**src/rtl/video_pkg.sv**
```systemverilog
// Shared definitions for the video timing / test pattern blocks.
package video_pkg;

  typedef enum logic [1:0] {
    PAT_BARS     = 2'd0,
    PAT_CHECKER  = 2'd1,
    PAT_GRADIENT = 2'd2,
    PAT_SOLID    = 2'd3
  } pattern_e;

  // Colour-bar table, left to right across the active line.
  function automatic logic [23:0] bar_colour(input logic [2:0] idx);
    logic [23:0] c;
    case (idx)
      3'd0:    c = 24'hFFFFFF;
      3'd1:    c = 24'hFFFF00;
      3'd2:    c = 24'h00FFFF;
      3'd3:    c = 24'h00FF00;
      3'd4:    c = 24'hFF00FF;
      3'd5:    c = 24'hFF0000;
      3'd6:    c = 24'h0000FF;
      default: c = 24'h000000;
    endcase
    return c;
  endfunction

  function automatic int video_total(input int res, input int fp, input int pulse, input int bp);
    return res + fp + pulse + bp;
  endfunction

endpackage

```
**src/rtl/video_raster_counter.sv**
```systemverilog
// Horizontal/vertical raster counters with combinational sync and blank decode.
// Line and frame ordering: active, front porch, sync, back porch.
module video_raster_counter
  import video_pkg::*;
#(
  parameter int   C_resolution_x      = 640,
  parameter int   C_hsync_front_porch = 16,
  parameter int   C_hsync_pulse       = 96,
  parameter int   C_hsync_back_porch  = 48,
  parameter int   C_resolution_y      = 480,
  parameter int   C_vsync_front_porch = 10,
  parameter int   C_vsync_pulse       = 2,
  parameter int   C_vsync_back_porch  = 33,
  parameter logic C_hsync_polarity    = 1'b0,
  parameter logic C_vsync_polarity    = 1'b0,
  parameter int   C_bits_x            = 12,
  parameter int   C_bits_y            = 11
) (
  input  logic                i_clk,
  input  logic                i_rst,
  output logic [C_bits_x-1:0] o_hcount,
  output logic [C_bits_y-1:0] o_vcount,
  output logic                o_hsync,
  output logic                o_vsync,
  output logic                o_blank,
  output logic                o_line_first,
  output logic                o_frame_first
);

  localparam int H_TOTAL = video_total(C_resolution_x, C_hsync_front_porch, C_hsync_pulse, C_hsync_back_porch);
  localparam int V_TOTAL = video_total(C_resolution_y, C_vsync_front_porch, C_vsync_pulse, C_vsync_back_porch);

  localparam logic [C_bits_x-1:0] H_LAST       = C_bits_x'(H_TOTAL - 1);
  localparam logic [C_bits_x-1:0] H_ACTIVE     = C_bits_x'(C_resolution_x);
  localparam logic [C_bits_x-1:0] H_SYNC_START = C_bits_x'(C_resolution_x + C_hsync_front_porch);
  localparam logic [C_bits_x-1:0] H_SYNC_END   = C_bits_x'(C_resolution_x + C_hsync_front_porch + C_hsync_pulse);
  localparam logic [C_bits_y-1:0] V_LAST       = C_bits_y'(V_TOTAL - 1);
  localparam logic [C_bits_y-1:0] V_ACTIVE     = C_bits_y'(C_resolution_y);
  localparam logic [C_bits_y-1:0] V_SYNC_START = C_bits_y'(C_resolution_y + C_vsync_front_porch);
  localparam logic [C_bits_y-1:0] V_SYNC_END   = C_bits_y'(C_resolution_y + C_vsync_front_porch + C_vsync_pulse);

  // Zero-length porches or pulses break the decode ordering; counters must hold the totals.
  if (C_resolution_x < 1 || C_hsync_front_porch < 1 || C_hsync_pulse < 1 || C_hsync_back_porch < 1 ||
      C_resolution_y < 1 || C_vsync_front_porch < 1 || C_vsync_pulse < 1 || C_vsync_back_porch < 1) begin : g_bad_timing
    $error("video_raster_counter: every resolution, porch and pulse must be at least 1");
  end
  if (H_TOTAL > (1 << C_bits_x) || V_TOTAL > (1 << C_bits_y)) begin : g_bad_width
    $error("video_raster_counter: counter width too small for the frame totals");
  end

  logic [C_bits_x-1:0] r_hcount;
  logic [C_bits_y-1:0] r_vcount;

  // Free-running raster position: x every clock, y on each x wrap.
  always_ff @(posedge i_clk or posedge i_rst) begin
    if (i_rst) begin
      r_hcount <= '0;
      r_vcount <= '0;
    end else if (r_hcount == H_LAST) begin
      r_hcount <= '0;
      r_vcount <= (r_vcount == V_LAST) ? '0 : r_vcount + 1'b1;
    end else begin
      r_hcount <= r_hcount + 1'b1;
    end
  end

  assign o_hcount      = r_hcount;
  assign o_vcount      = r_vcount;
  assign o_hsync       = (r_hcount >= H_SYNC_START && r_hcount < H_SYNC_END) ? C_hsync_polarity : ~C_hsync_polarity;
  assign o_vsync       = (r_vcount >= V_SYNC_START && r_vcount < V_SYNC_END) ? C_vsync_polarity : ~C_vsync_polarity;
  assign o_blank       = (r_hcount >= H_ACTIVE) || (r_vcount >= V_ACTIVE);
  assign o_line_first  = (r_hcount == '0);
  assign o_frame_first = (r_hcount == '0) && (r_vcount == '0);

endmodule

```
**src/rtl/video_timing_pattern.sv**
```systemverilog
// Raster timing plus frame-synchronous test pattern generator for the pixel clock domain.
// Every output is registered one cycle after the raster position it describes.
module video_timing_pattern
  import video_pkg::*;
#(
  parameter int   C_resolution_x      = 640,
  parameter int   C_hsync_front_porch = 16,
  parameter int   C_hsync_pulse       = 96,
  parameter int   C_hsync_back_porch  = 48,
  parameter int   C_resolution_y      = 480,
  parameter int   C_vsync_front_porch = 10,
  parameter int   C_vsync_pulse       = 2,
  parameter int   C_vsync_back_porch  = 33,
  parameter logic C_hsync_polarity    = 1'b0,
  parameter logic C_vsync_polarity    = 1'b0,
  parameter int   C_checker_log2      = 5,
  parameter int   C_bits_x            = 12,
  parameter int   C_bits_y            = 11
) (
  input  logic                clk_pixel,
  input  logic                reset,
  input  logic [1:0]          mode,
  input  logic [23:0]         solid_rgb,
  output logic [7:0]          vga_r,
  output logic [7:0]          vga_g,
  output logic [7:0]          vga_b,
  output logic                vga_hsync,
  output logic                vga_vsync,
  output logic                vga_blank,
  output logic [C_bits_x-1:0] pixel_x,
  output logic [C_bits_y-1:0] pixel_y,
  output logic                line_start,
  output logic                frame_start,
  output logic [7:0]          frame_count
);

  localparam int                  BAR_W   = C_resolution_x / 8;
  localparam logic [C_bits_x-1:0] BAR_W_X = C_bits_x'(BAR_W);

  if (BAR_W < 1 || C_bits_x < 8 || C_bits_y < 8 ||
      C_checker_log2 >= C_bits_x || C_checker_log2 >= C_bits_y) begin : g_bad_params
    $error("video_timing_pattern: need res_x >= 8, counters >= 8 bits, checker bit inside counters");
  end

  logic [C_bits_x-1:0] w_hcount;
  logic [C_bits_y-1:0] w_vcount;
  logic                w_hsync, w_vsync, w_blank, w_line_first, w_frame_first;

  video_raster_counter #(
    .C_resolution_x     (C_resolution_x),
    .C_hsync_front_porch(C_hsync_front_porch),
    .C_hsync_pulse      (C_hsync_pulse),
    .C_hsync_back_porch (C_hsync_back_porch),
    .C_resolution_y     (C_resolution_y),
    .C_vsync_front_porch(C_vsync_front_porch),
    .C_vsync_pulse      (C_vsync_pulse),
    .C_vsync_back_porch (C_vsync_back_porch),
    .C_hsync_polarity   (C_hsync_polarity),
    .C_vsync_polarity   (C_vsync_polarity),
    .C_bits_x           (C_bits_x),
    .C_bits_y           (C_bits_y)
  ) u_raster (
    .i_clk        (clk_pixel),
    .i_rst        (reset),
    .o_hcount     (w_hcount),
    .o_vcount     (w_vcount),
    .o_hsync      (w_hsync),
    .o_vsync      (w_vsync),
    .o_blank      (w_blank),
    .o_line_first (w_line_first),
    .o_frame_first(w_frame_first)
  );

  logic [1:0]          r_mode;
  logic [23:0]         r_solid;
  logic [7:0]          r_frame_count;
  logic [1:0]          w_mode;
  logic [23:0]         w_solid;
  logic [7:0]          w_fc_next;
  logic [C_bits_x-1:0] w_bar_q;
  logic [2:0]          w_bar;
  logic [7:0]          w_grad_r;
  logic                w_checker;
  logic [23:0]         w_rgb;

  // Pixel (0,0) already uses the freshly sampled mode and the incremented frame count.
  assign w_mode    = w_frame_first ? mode : r_mode;
  assign w_solid   = w_frame_first ? solid_rgb : r_solid;
  assign w_fc_next = w_frame_first ? r_frame_count + 8'd1 : r_frame_count;

  // Pixels past the last full bar stay in bar 7.
  assign w_bar_q   = w_hcount / BAR_W_X;
  assign w_bar     = (w_bar_q > C_bits_x'(7)) ? 3'd7 : w_bar_q[2:0];
  assign w_grad_r  = w_hcount[7:0] + w_fc_next;
  assign w_checker = w_hcount[C_checker_log2] ^ w_vcount[C_checker_log2];

  // Pattern mux; blanked pixels are always black.
  always_comb begin
    w_rgb = '0;
    if (!w_blank) begin
      case (pattern_e'(w_mode))
        PAT_BARS:     w_rgb = bar_colour(w_bar);
        PAT_CHECKER:  w_rgb = {24{w_checker}};
        PAT_GRADIENT: w_rgb = {w_grad_r, w_vcount[7:0], w_grad_r ^ w_vcount[7:0]};
        PAT_SOLID:    w_rgb = w_solid;
        default:      w_rgb = '0;
      endcase
    end
  end

  // Frame-latched pattern settings and frame counter.
  always_ff @(posedge clk_pixel or posedge reset) begin
    if (reset) begin
      r_mode        <= 2'd0;
      r_solid       <= '0;
      r_frame_count <= '0;
    end else begin
      r_mode        <= w_mode;
      r_solid       <= w_solid;
      r_frame_count <= w_fc_next;
    end
  end

  // Output register stage keeping timing, coordinates and colour aligned.
  always_ff @(posedge clk_pixel or posedge reset) begin
    if (reset) begin
      vga_r       <= '0;
      vga_g       <= '0;
      vga_b       <= '0;
      vga_hsync   <= ~C_hsync_polarity;
      vga_vsync   <= ~C_vsync_polarity;
      vga_blank   <= 1'b1;
      pixel_x     <= '0;
      pixel_y     <= '0;
      line_start  <= 1'b0;
      frame_start <= 1'b0;
    end else begin
      vga_r       <= w_rgb[23:16];
      vga_g       <= w_rgb[15:8];
      vga_b       <= w_rgb[7:0];
      vga_hsync   <= w_hsync;
      vga_vsync   <= w_vsync;
      vga_blank   <= w_blank;
      pixel_x     <= w_hcount;
      pixel_y     <= w_vcount;
      line_start  <= w_line_first;
      frame_start <= w_frame_first;
    end
  end

  assign frame_count = r_frame_count;

endmodule

```
**config.mk**
```make
export PLATFORM = ihp-sg13g2
export DESIGN_NAME = video_timing_pattern
export DESIGN_NICKNAME = d
export VERILOG_FILES = /design/src/rtl/video_pkg.sv /design/src/rtl/video_raster_counter.sv /design/src/rtl/video_timing_pattern.sv
export SDC_FILE = /design/constraint.sdc
export NUM_CORES = 1
export LEC_CHECK = 0
export BUFFER_PORTS_ARGS = -buffer_cell sg13g2_buf_2
export CAP_MARGIN = 20
export CORE_MARGIN = 20
export CORE_UTILIZATION = 35
export CTS_CLUSTER_DIAMETER = 30
export DETAILED_ROUTE_END_ITERATION = 10
export SLEW_MARGIN = 20
export SYNTH_ARGS = -nofsm -noshare
export SYNTH_HDL_FRONTEND = slang
export SYNTH_HIERARCHICAL = 1
export SYNTH_SLANG_ARGS = --single-unit
```
**constraint.sdc**
```tcl
create_clock -name clk_pixel -period 3.01 [get_ports clk_pixel]
set_input_delay 0.4515 -clock clk_pixel [delete_from_list [all_inputs] [get_ports clk_pixel]]
set_output_delay 0.4515 -clock clk_pixel [all_outputs]
set_load 0.03 [all_outputs]
```
* Word-level counts from Yosys, hierarchy flattened
Index checks and enable logic that the tools add are counted.
** Cells by class
- Add/subtract/negate cells :: 4
- Div/mod/pow operators :: 1
- $lt $le $gt $ge :: 7
- Equality and inequality tests :: 11
- Mux-type cells :: 11
- Bitwise gates (word level) :: 2
- Reductions and logical operators :: 8
** Operator list (count)
- one-hot mux 24 bit (7 select lines) :: 1
- one-hot mux 24 bit (4 select lines) :: 1
- 2-to-1 mux 24 bit :: 2
- greater-or-equal comparator 12 x 10 -> 1 bit (second input constant) :: 2
- greater-or-equal comparator 11 x 9 -> 1 bit (second input constant) :: 2
- adder 12 x 1 -> 12 bit (second input constant) :: 1
- divider 12 x 7 -> 12 bit (second input constant) :: 1
- equality test 12 x 10 -> 1 bit (second input constant) :: 1
- > comparator 12 x 3 -> 1 bit (second input constant) :: 1
- logical NOT 12 bit :: 1
- less-than comparator 12 x 10 -> 1 bit (second input constant) :: 1
- 2-to-1 mux 12 bit :: 1
- adder 11 x 1 -> 11 bit (second input constant) :: 1
- equality test 11 x 10 -> 1 bit (second input constant) :: 1
- logical NOT 11 bit :: 1
- less-than comparator 11 x 9 -> 1 bit (second input constant) :: 1
- 2-to-1 mux 11 bit :: 1
- equality test 3 bit (second input constant) :: 3
- adder 8 x 1 -> 8 bit (second input constant) :: 1
- adder 8 bit :: 1
- 2-to-1 mux 8 bit :: 1
- XOR 8 bit :: 1
- equality test 3 x 2 -> 1 bit (second input constant) :: 2
- equality test 2 bit (second input constant) :: 2
- other kinds (10) :: 13
** Storage, ports and cells
- Bits in registers :: 109
- Input port bits :: 28
- Output and inout port bits :: 60

* Depth between registers and ports, before layout
Gate-level depths: netlist of run 1.
- Depth after elaboration :: 7
- Gate-level depth with buffers :: 16

* Hierarchy
The synthesis of run 1 kept the hierarchy.
** Modules (own cells, without submodules)
- video_timing_pattern :: times used 1, cells an instance 453, area each 8091.9 um^2, seq. area each 4213.0 um^2
- video_raster_counter :: times used 1, cells an instance 116, area each 2131.8 um^2, seq. area each 1126.7 um^2

* Worst setup path after synthesis of run 1
No wires, ideal clock.
- Path type :: reg2reg
- Start :: register u_raster.r_hcount[6], in the netlist u_raster/o_hcount[6]
- End :: register vga_r[5]
- Library setup time :: 0.132 ns
- Arrival time :: 2.091 ns
- Data required time :: 2.878 ns
- Setup slack :: 0.786 ns
- Stages on the path, launching flop included :: 15
- Buffers on the path :: 2
- Period minus slack after synthesis :: 2.224 ns
- Path through :: dfrbpq_1 or4_1 nor3_1 and4_1 buf_4 a21oi_1 or3_1 and2_1 buf_2 nor4_1 nor4_2 xnor2_1 mux2_1 o21ai_1 a21oi_1
** Between the ends
- Elaborated cells on any way between the ends :: 25
** RTL lines
- start: declaration :: RTL line video_raster_counter.sv:51 : logic [C_bits_x-1:0] r_hcount;
- start signal: assignment :: RTL line video_raster_counter.sv:63 : r_hcount <= r_hcount + 1'b1;
- logical NOT 12 bit *
- named net w_line_first :: RTL line video_timing_pattern.sv:47 : logic w_hsync, w_vsync, w_blank, w_line_first, w_frame_first;
- logical AND 1 bit * :: RTL line video_raster_counter.sv:73 : assign o_frame_first = (r_hcount == '0) && (r_vcount == '0);
- named net w_frame_first :: RTL line video_timing_pattern.sv:47
- 2-to-1 mux 8 bit / 2-to-1 mux 2 bit (equally long branches) :: RTL line video_timing_pattern.sv:89, video_timing_pattern.sv:87
- adder 8 bit, or another cell as far along :: RTL line video_timing_pattern.sv:94 : assign w_grad_r = w_hcount[7:0] + w_fc_next;
- one-hot mux 24 bit (4 select lines) * :: RTL line video_timing_pattern.sv:101 : case (pattern_e'(w_mode))
- 2-to-1 mux 24 bit * :: RTL line video_timing_pattern.sv:100 : if (!w_blank) begin
- named net w_rgb[21] :: RTL line video_timing_pattern.sv:84 : logic [23:0] w_rgb;
- end signal: assignment :: RTL line video_timing_pattern.sv:138 : vga_r <= w_rgb[23:16];
- end: declaration :: RTL line video_timing_pattern.sv:24 : output logic [7:0] vga_r,
Mark *: on every way through the listed nets, which the timed path passes. The rest lies on a longest branch.
A chain may end at the register's enable or synchronous reset.

* Worst setup path after layout of run 1
- Start :: register u_raster.r_hcount[5], in the netlist u_raster/o_hcount[5]
- End :: register vga_b[6]
** Between the ends
- Longest elaborated chain between the ends :: 7
- Elaborated cells on any way between the ends :: 27
** RTL lines
- logical NOT 12 bit *
- named net w_line_first :: RTL line video_timing_pattern.sv:47
- logical AND 1 bit * :: RTL line video_raster_counter.sv:73
- named net w_frame_first :: RTL line video_timing_pattern.sv:47
- 2-to-1 mux 8 bit :: RTL line video_timing_pattern.sv:89 : assign w_fc_next = w_frame_first ? r_frame_count + 8'd1 : r_frame_count;
- adder 8 bit :: RTL line video_timing_pattern.sv:94
- XOR 8 bit :: RTL line video_timing_pattern.sv:104 : PAT_GRADIENT: w_rgb = {w_grad_r, w_vcount[7:0], w_grad_r ^ w_vcount[7:0]};
- one-hot mux 24 bit (4 select lines) * :: RTL line video_timing_pattern.sv:101
- 2-to-1 mux 24 bit * :: RTL line video_timing_pattern.sv:100
- named net w_rgb[6] :: RTL line video_timing_pattern.sv:84
- end signal: assignment :: RTL line video_timing_pattern.sv:140 : vga_b <= w_rgb[7:0];
- end: declaration :: RTL line video_timing_pattern.sv:26 : output logic [7:0] vga_b,
Marks and branches as above.

==> flow_summary.ini, run 1 <==
[timing]
drv_fanout = 1
fin_crit_sh_pct = 87.40
worst_pin_slew_ns = 0.5523
rsz0062_at_grt = false
min_period_ns = 2.631
finalHoldViolations = 0
fmax_mhz = 380.1
relSlewSlack_pct = 77.97
finClkSkew_ns = 0.006690
fin_tns_setup_ns = 0
holdWs_ns = 0.2638
slew_violations = 0
setup_viol = 0

[detailed_routing]
vias = 4705
vias_per_cell = 6.674
routed_wirelength_mm = 21.66
first_pass_iters = 5
wire_per_inst_um = 30.72
antenna_left = 0
drc = 0
drt_iter0_markers = 287

[critical_path]
critPathLaunchType = flop
crit_type = flop to flop
reg2reg_depth = 11
required_ns = 3.16
critPathMaxFanout = 8
end_kind = flop
cp.arrival_ns = 2.78

[die]
num_rows = 44
io_pins = 88
dieHeight_um = 210.9
die-area_um2 = 44490
coreArea_um2 = 28340
taps = 0
die_x_um = 210.9
start_util_pct = 36.08

[logic_synthesis]
yosysTopAreaCell = dfrbpq_1
synthSimpleGateAreaFrac_pct = 18.49
ys_warn_count = 4
synth.area.mux_share_pct = 6.921
synth-seq-cells = 109
synthCells = 569
synth_area_leaders = dfrbpq_1 (52%), mux2_1 (6.9%), xnor2_1 (5.3%)
synth_comb_area_leader = simple AND/OR/NAND/NOR gates
synth-xor-area-share_pct = 6.957
synth_compound_area_share_pct = 9.917
syn_avg_cell_area_um2 = 17.97
yosysSeqAreaShare_pct = 52.23
synth_area_um2 = 10220
synth_top_cell_area_share_pct = 52.23
syn_nets = 597
ys_types = 33

[final_layout]
final_util_pct = 41.88
fin_nets = 732
seq_area_um2 = 5340
finalNonFillerCells = 705
final_common_cell = dfrbpq_1
multi_input_area_um2 = 4324
final_cell_mix = dfrbpq_1 (109), buf_2 (90), buf_1 (67), nand2_1 (45), o21ai_1 (43)
fillers = 1716
syn2layout_area_growth_pct = 16.08
drive_gt1_share_pct = 15.74
antenna_cells = 0

[clock_tree]
clock-sinks = 109
cts_inserted_buffers = 17
cts_resized = 0
clk_root_buffer_cell = buf_8
path_clk_slew_ns = 0.03
holdBufCountCts = 0
ctsLongestPathBuffers = 2
cts_tree = done
cts_setup_buffers = 0
h-tree-depth = 4
clock_latency_ns = 0.30

[placement]
port_buffers = 87
routabilityCongestion = 0.5485
placedCellCount = 685
hpwl_mm = 17.17

[global_routing]
grt_usage_pct = 6.460
grt_overflow = 0
grt_pass1_vias = 4665
antenna_found_initial = 0
grt_pass1_wl_mm = 32.94
grt_max_degree = 17

[pwr]
vdd_ir_drop_max_v = 0.006931
powerDensity_nw_per_um2 = 280.7
leakage_uw = 1.101

[job]
cap_violations = 0

[min_path]
min_path_cells = 0
hp-class = flop to flop

[run_status]
status = complete, but fails checks
violations = fanout limit
-- cells in the mapped netlist --
cell      instances
dfrbpq_1        109
nand2_1          45
o21ai_1          43
mux2_1           39
xnor2_1          37
a21oi_1          34
buf_1            29
inv_1            25
nand3_1          25
nor2_1           25
and2_1           18
nor2b_1          17
nor3_1           15
xor2_1           12
nand2b_1         11
nand4_1          11
a22oi_1          10
a221oi_1          9
a21o_1            6
nor4_1            6
and3_1            5
and4_1            5
buf_2             5
or2_1             5
or3_1             5
buf_8             4
or4_1             4
nand3b_1          3
buf_4             2
nor4_2            2
and4_2            1
buf_16            1
nor3_2            1
-- critical path, cell delays in order (launching register included) --
cell      delay (ns)
dfrbpq_1        0.24
or4_1           0.26
nor3_1          0.14
and4_1          0.25
and4_1          0.29
and4_1          0.22
xnor2_1         0.20
xnor2_1         0.30
nor2b_1         0.21
a221oi_1        0.12
or4_1           0.22
o21ai_1         0.04
-- per-layer routing --
| layer | wire [um] | part of all wire, % | GRT usage, % | vias to the layer above |
|---|---|---|---|---|
| Metal5 | 0 | 0 | 0 | - |
| Metal4 | 1261 | 5.8 | 0.3273 | 0 |
| Metal3 | 9553 | 44 | 9.998 | 192 |
| Metal1 | - | - | - | 2317 |
| Metal2 | 10840 | 50 | 16.25 | 2196 |
-- report_power, final --
group	switching (uW)	internal (uW)	total, uW
clock	409	798	1210
sequential	8.93	1970	1980
combinational	89.2	54.2	144
total	507	2820	3330
-- cell type report --
type / instances / area share, %
sequential: 109 / 44.99
multi-input combinational: 394 / 36.43
timing repair buffer: 157 / 10.98
clock buffer: 17 / 6.314
inverter: 25 / 1.147
clock inverter: 3 / 0.1376
-- flip-flops by register name, summed over array words and instances (netlist names) --
signal             count
vga_g                  8
frame_count            8
vga_hsync              1
vga_r                  8
line_start             1
vga_blank              1
vga_b                  8
pixel_x               12
pixel_y               11
frame_start            1
vga_vsync              1
r_solid               24
u_raster/o_hcount     12
r_mode                 2
u_raster/o_vcount     11
-- worst paths after layout --
path	slack, ns	from	end
max	0.38	u_raster/o_hcount[5]	vga_b[6]
min	0.26	u_raster/o_vcount[8]	pixel_y[8]
max reg2reg	0.38	u_raster/o_hcount[5]	vga_b[6]
min reg2reg	0.26	u_raster/o_vcount[8]	pixel_y[8]
max in group asynchronous	1.85	reset	frame_count[3]
min in group asynchronous	0.38	reset	u_raster/o_hcount[11]
-- metrics by stage --
step	power, uW	setup WS (ns)	cell area, um2
floorplan	2084	0.7864	10220
global placement	2140	0.5536	11100
detailed placement	2142	0.4154	11100
CTS	3356	0.3528	11870
global route	3412	0.1253	11870
finish	3331	0.3793	11870
-- cells by family after synthesis --
family                    Yosys count
DFF                               109
AOI/OAI and AO/OA                 102
muxes                              39
xor gates and xnor gates           49
buffers and inverters              66
and+or+nand+nor                   204
Note: power is estimated with default switching activity, not from simulation.
==> run 2, diff against run 1 <==
==> constraint.sdc (replaced) <==
create_clock -name clk_pixel -period 3.01 [get_ports clk_pixel]
set_input_delay 0.903 -clock clk_pixel [delete_from_list [all_inputs] [get_ports clk_pixel]]
set_output_delay 0.903 -clock clk_pixel [all_outputs]
set_load 0.03 [all_outputs]
==> run 2 against run 1 <==
The run still ends with fanout limit unresolved. Flip-flop and latch count stayed put. Total power is 0.10% higher. Cell area hardly changed. Final cell count is 0.14% lower. Via count is 0.60% lower.
==> flow_summary.ini, run 2 (synthesis results as in run 1) <==
[final_layout]
fillers = 1743
final_cell_mix = dfrbpq_1 (109), buf_2 (90), buf_1 (66), nand2_1 (45), o21ai_1 (43)
multi_input_area_um2 = 4324
largest_reg_flops = 24
drive_gt1_share_pct = 15.77
finalNonFillerCells = 704
syn2layout_area_growth_pct = 16.01
max_flop_register = r_solid
antenna_cells = 0
seq_area_um2 = 5340
final_util_pct = 41.85
final_common_cell = dfrbpq_1
fin_nets = 731

[min_path]
min_path_cells = 0
hp-class = flop to flop
min_from = u_raster/o_vcount[8]

[global_routing]
grt_usage_pct = 6.538
grt_pass1_wl_mm = 33.39
grt_max_degree = 17
grt_pass1_vias = 4684
antenna_found_initial = 0
grt_overflow = 0

[critical_path]
end_kind = flop
cp_cell_sequence = or4_1, nor3_1, and4_1, and4_1, and4_1, xnor2_1, xnor2_1, nor2b_1, a221oi_1, or4_1, o21ai_1
reg2reg_to = vga_b[6]
cp-endpoint = vga_b[6]
reg2reg_depth = 11
required_ns = 3.16
critPathMaxStageDelay_ns = 0.32
crit_type = flop to flop
cpMostUsedCell = and4_1
cp_slowest_cell = xnor2_1
cp.arrival_ns = 2.78
critPathLaunchType = flop
r2r_slack_ns = 0.38
critPathMaxFanout = 8
r2r_start = u_raster/o_hcount[5]
worstSetupStartpoint = u_raster/o_hcount[5]

[placement]
routabilityCongestion = 0.5444
port_buffers = 87
hpwl_mm = 17.11
placedCellCount = 684

[die]
dieHeight_um = 210.9
num_rows = 44
io_pins = 88
coreArea_um2 = 28340
start_util_pct = 36.08
die_x_um = 210.9
die-area_um2 = 44490
taps = 0

[timing]
fin_tns_setup_ns = 0
rsz0062_at_grt = false
finalHoldViolations = 0
relSlewSlack_pct = 77.18
slew_violations = 0
worst_pin_slew_ns = 0.5721
drv_fanout = 1
fin_crit_sh_pct = 87.48
fmax_mhz = 379.8
finClkSkew_ns = 0.005707
min_period_ns = 2.633
setup_viol = 0

[detailed_routing]
routed_wirelength_mm = 21.89
antenna_left = 0
vias = 4677
wire_per_inst_um = 31.09
metal2Wirelength_mm = 10.89
drc = 0
first_pass_iters = 4
drt_iter0_markers = 299
vias_per_cell = 6.643
dr_wl_metal4_mm = 1.400
top_layer = Metal5
wl_metal3_mm = 9.583

[clock_tree]
clk_root_buffer_cell = buf_8
h-tree-depth = 4
cts_inserted_buffers = 17
holdBufCountCts = 0
clock-sinks = 109
path_clk_slew_ns = 0.03
cts_setup_buffers = 0
cts_tree = done
cts_resized = 0
ctsLongestPathBuffers = 2
clock_latency_ns = 0.30

[pwr]
powerDensity_nw_per_um2 = 281.2
switchingPower_uw = 510.1
p_sw_share_pct = 15.30
p_seq_share_pct = 59.4
p_total_uw = 3335
vdd_ir_drop_max_v = 0.004709
combinationalPowerShare_pct = 4.4
p_clk_share_pct = 36.3
internal_power_uw = 2824
leakage_uw = 1.095

[job]
cap_violations = 0

[run_status]
status = complete, but fails checks
violations = fanout limit
==> run 2: cell type report <==
class,count,area share [%]
inverter,25,1.147
clock buffer,17,6.318
sequential,109,45.02
clock inverter,3,0.1377
timing repair buffer,156,10.92
multi-input combinational,394,36.45
==> run 2: power groups by stage <==
stage | registers [uW] | clock network [uW] | logic, uW
final | 1980 | 1210 | 145
after global routing | 1980 | 1280 | 158
after CTS | 1980 | 1230 | 148
after detailed placement | 2000 | 0 | 146
after global placement | 2000 | 0 | 144
after floorplan | 2020 | 0 | 59.7
==> run 2: stage by stage <==
step | instance area (um2) | hold slack [ns] | setup WS (ns)
after CTS | 11860 | 0.2609 | 0.3705
after detailed placement | 11100 | 0.2528 | 0.3935
after global routing | 11860 | 0.2716 | 0.1750
after global placement | 11100 | 0.2516 | 0.5753
final | 11860 | 0.2570 | 0.3768
after floorplan | 10220 | 0.2193 | 0.4111
==> run 2: layer usage <==
layer / up-vias / global-route usage [%]
Metal1: 2322 / -
Metal2: 2161 / 16.71
Metal3: 192 / 9.991
Metal4: 2 / 0.2281
Metal5: - / 0
==> run 2: worst max-delay path: cells and delay by family, from the launching register on <==
kind | cells | cell delay, ns
DFF | 1 | 0.23
xor gates and xnor gates | 2 | 0.52
AOI/OAI and AO/OA | 2 | 0.16
and+or+nand+nor | 7 | 1.58
==> run 2: how the worst min path moves through the flow <==
stage | to | slack, ns
3_3_place_gp | pixel_y[8] | 0.25
3_5_place_dp | pixel_y[8] | 0.25
2_1_floorplan | pixel_x[8] | 0.22
6_report | pixel_y[8] | 0.26
4_1_cts | pixel_y[8] | 0.26
5_1_grt | pixel_y[10] | 0.27
==> run 3, diff against run 2 <==
Settings changed: SYNTH_HIERARCHICAL 1 to default.
==> run 3 against run 2 <==
Highest routed layer is now Metal4. Synthesized cell count shrank 4.4%. Largest cell class unchanged. Core utilization is 0.15 points lower. Hold slack got worse by 0.0012 ns. The run still ends with fanout limit unresolved.
==> flow_summary.ini, run 3 <==
[timing]
fmax_mhz = 440.5
drv_fanout = 1
slew_violations = 0
finClkSkew_ns = 0.01117
relSlewSlack_pct = 79.08
finalHoldViolations = 0
min_period_ns = 2.270
rsz0062_at_grt = false
setup_viol = 0
worst_pin_slew_ns = 0.5246
fin_crit_sh_pct = 75.42
fin_tns_setup_ns = 0

[logic_synthesis]
synth_common_cells = dfrbpq_1 (109), nand2_1 (52), o21ai_1 (41)
synthFlopType = dfrbpq_1
ys_types = 32
synthCells = 544
synth_most_common_cell = dfrbpq_1
synth-seq-cells = 109
yosysSeqAreaShare_pct = 53.44
ys_warn_count = 1
syn_nets = 572
syn_avg_cell_area_um2 = 18.37
synth_area_leaders = dfrbpq_1 (53%), mux2_1 (6.4%), xnor2_1 (5.5%)
synth_area_um2 = 9992
yosysTopAreaCell = dfrbpq_1
synth_top_cell_area_share_pct = 53.44

[final_layout]
fillers = 1669
drive_gt1_share_pct = 17.81
final_cell_mix = dfrbpq_1 (109), buf_2 (90), nand2_1 (52), buf_1 (50), o21ai_1 (41)
fin_nets = 684
final_common_cell = dfrbpq_1
largest_reg_flops = 24
antenna_cells = 0
final_util_pct = 41.70
syn2layout_area_growth_pct = 14.29
max_flop_register = r_solid

[clock_tree]
cts_inserted_buffers = 17
holdBufCountCts = 0
clk_root_buffer_cell = buf_8
path_clk_slew_ns = 0.03
clock-sinks = 109
cts_resized = 0
clock_latency_ns = 0.30
cts_setup_buffers = 0
ctsLongestPathBuffers = 2
h-tree-depth = 4
cts_tree = done

[die]
coreArea_um2 = 27380
start_util_pct = 36.49
taps = 0
die_x_um = 209.0
io_pins = 88
num_rows = 43
dieHeight_um = 209.0
die-area_um2 = 43660

[global_routing]
grt_usage_pct = 6.067
grt_pass1_vias = 4335
antenna_found_initial = 0
grt_overflow = 0
grt_pass1_wl_mm = 30.61
grt_max_degree = 17

[pwr]
p_total_uw = 3313
powerDensity_nw_per_um2 = 290.1
vdd_ir_drop_max_v = 0.007973
leakage_uw = 1.064

[placement]
port_buffers = 87
routabilityCongestion = 0.5400
hpwl_mm = 15.55

[min_path]
hp-class = flop to flop

[detailed_routing]
first_pass_iters = 4
vias_per_cell = 6.467
wire_per_inst_um = 29.87
routed_wirelength_mm = 19.63
drc = 0
antenna_left = 0
drt_iter0_markers = 186
vias = 4249

[critical_path]
cp_top_family = buffers and inverters
critPathLaunchType = flop
cp_cell_sequence = nor4_2, nand3_1, nor3_2, mux2_1, buf_1, buf_1, buf_1, buf_1, mux2_1, nand2_1, a21oi_1
required_ns = 3.16
cpMostUsedCell = buf_1
critPathMaxStageDelay_ns = 0.26
crit_type = flop to flop
end_kind = flop
worst-path-buf-inv = 4
critPathMaxFanout = 8
r2r_slack_ns = 0.74
cp.arrival_ns = 2.42
cp_slowest_cell = nand3_1

[run_status]
violations = fanout limit
status = complete, but fails checks

[job]
cap_violations = 0
[run 3: layer usage]
layer | vias to the layer above | track usage (%) | share of wire, % | routed length (um)
Metal4 | 0 | 0.2811 | 4.1 | 796
Metal1 | 2163 | - | - | -
Metal2 | 1943 | 15.40 | 54 | 10520
Metal5 | - | 0 | 0 | 0
Metal3 | 143 | 9.302 | 42 | 8312
[run 3: path summary, 6_finish.rpt]
path                                       startpoint          to  depth (start not counted)
worst min-delay path             u_raster.o_vcount[8]  pixel_y[8]                          0
min in group asynchronous                       reset  pixel_y[5]                          2
max in group asynchronous                       reset  r_solid[5]                          5
worst min register to register   u_raster.o_vcount[8]  pixel_y[8]                          0
worst max register to register  u_raster.o_hcount[11]    vga_g[2]                         11
worst max-delay path            u_raster.o_hcount[11]    vga_g[2]                         11
[run 3: cell type report]
type	count	area [um2]	area share [%]
Multi-Input combinational cell	369	4030	35.29
Clock inverter	3	16.33	0.1430
Clock buffer	17	749.3	6.562
Timing Repair Buffer	140	1179	10.33
Inverter	19	105.2	0.9215
Sequential cell	109	5340	46.76
[run 3: cell families after synthesis]
kind of cell	count (synthesis)	share of synthesized area (%)
buffers and inverters	66	6.229
xor gates and xnor gates	50	7.264
and+or+nand+nor	191	17.72
DFF	109	53.44
muxes	35	6.356
AOI/OAI and AO/OA	93	8.987
[run 3: where the power goes]
group / total, uW / internal, uW / switching [uW]
clock: 1200 / 798 / 403
combinational: 134 / 50.2 / 83.9
sequential: 1980 / 1970 / 7.35
[run 3: stage by stage]
stage                     setup WS (ns)  instances  hold slack [ns]  cell area, um2
after global placement           0.8132        637           0.2440           10650
after detailed placement         0.7617        637           0.2558           10650
after global routing             0.5474        657           0.2709           11420
after floorplan                 0.02724        544           0.1922            9992
after CTS                        0.7559        657           0.2620           11420
final                            0.7399        657           0.2558           11420
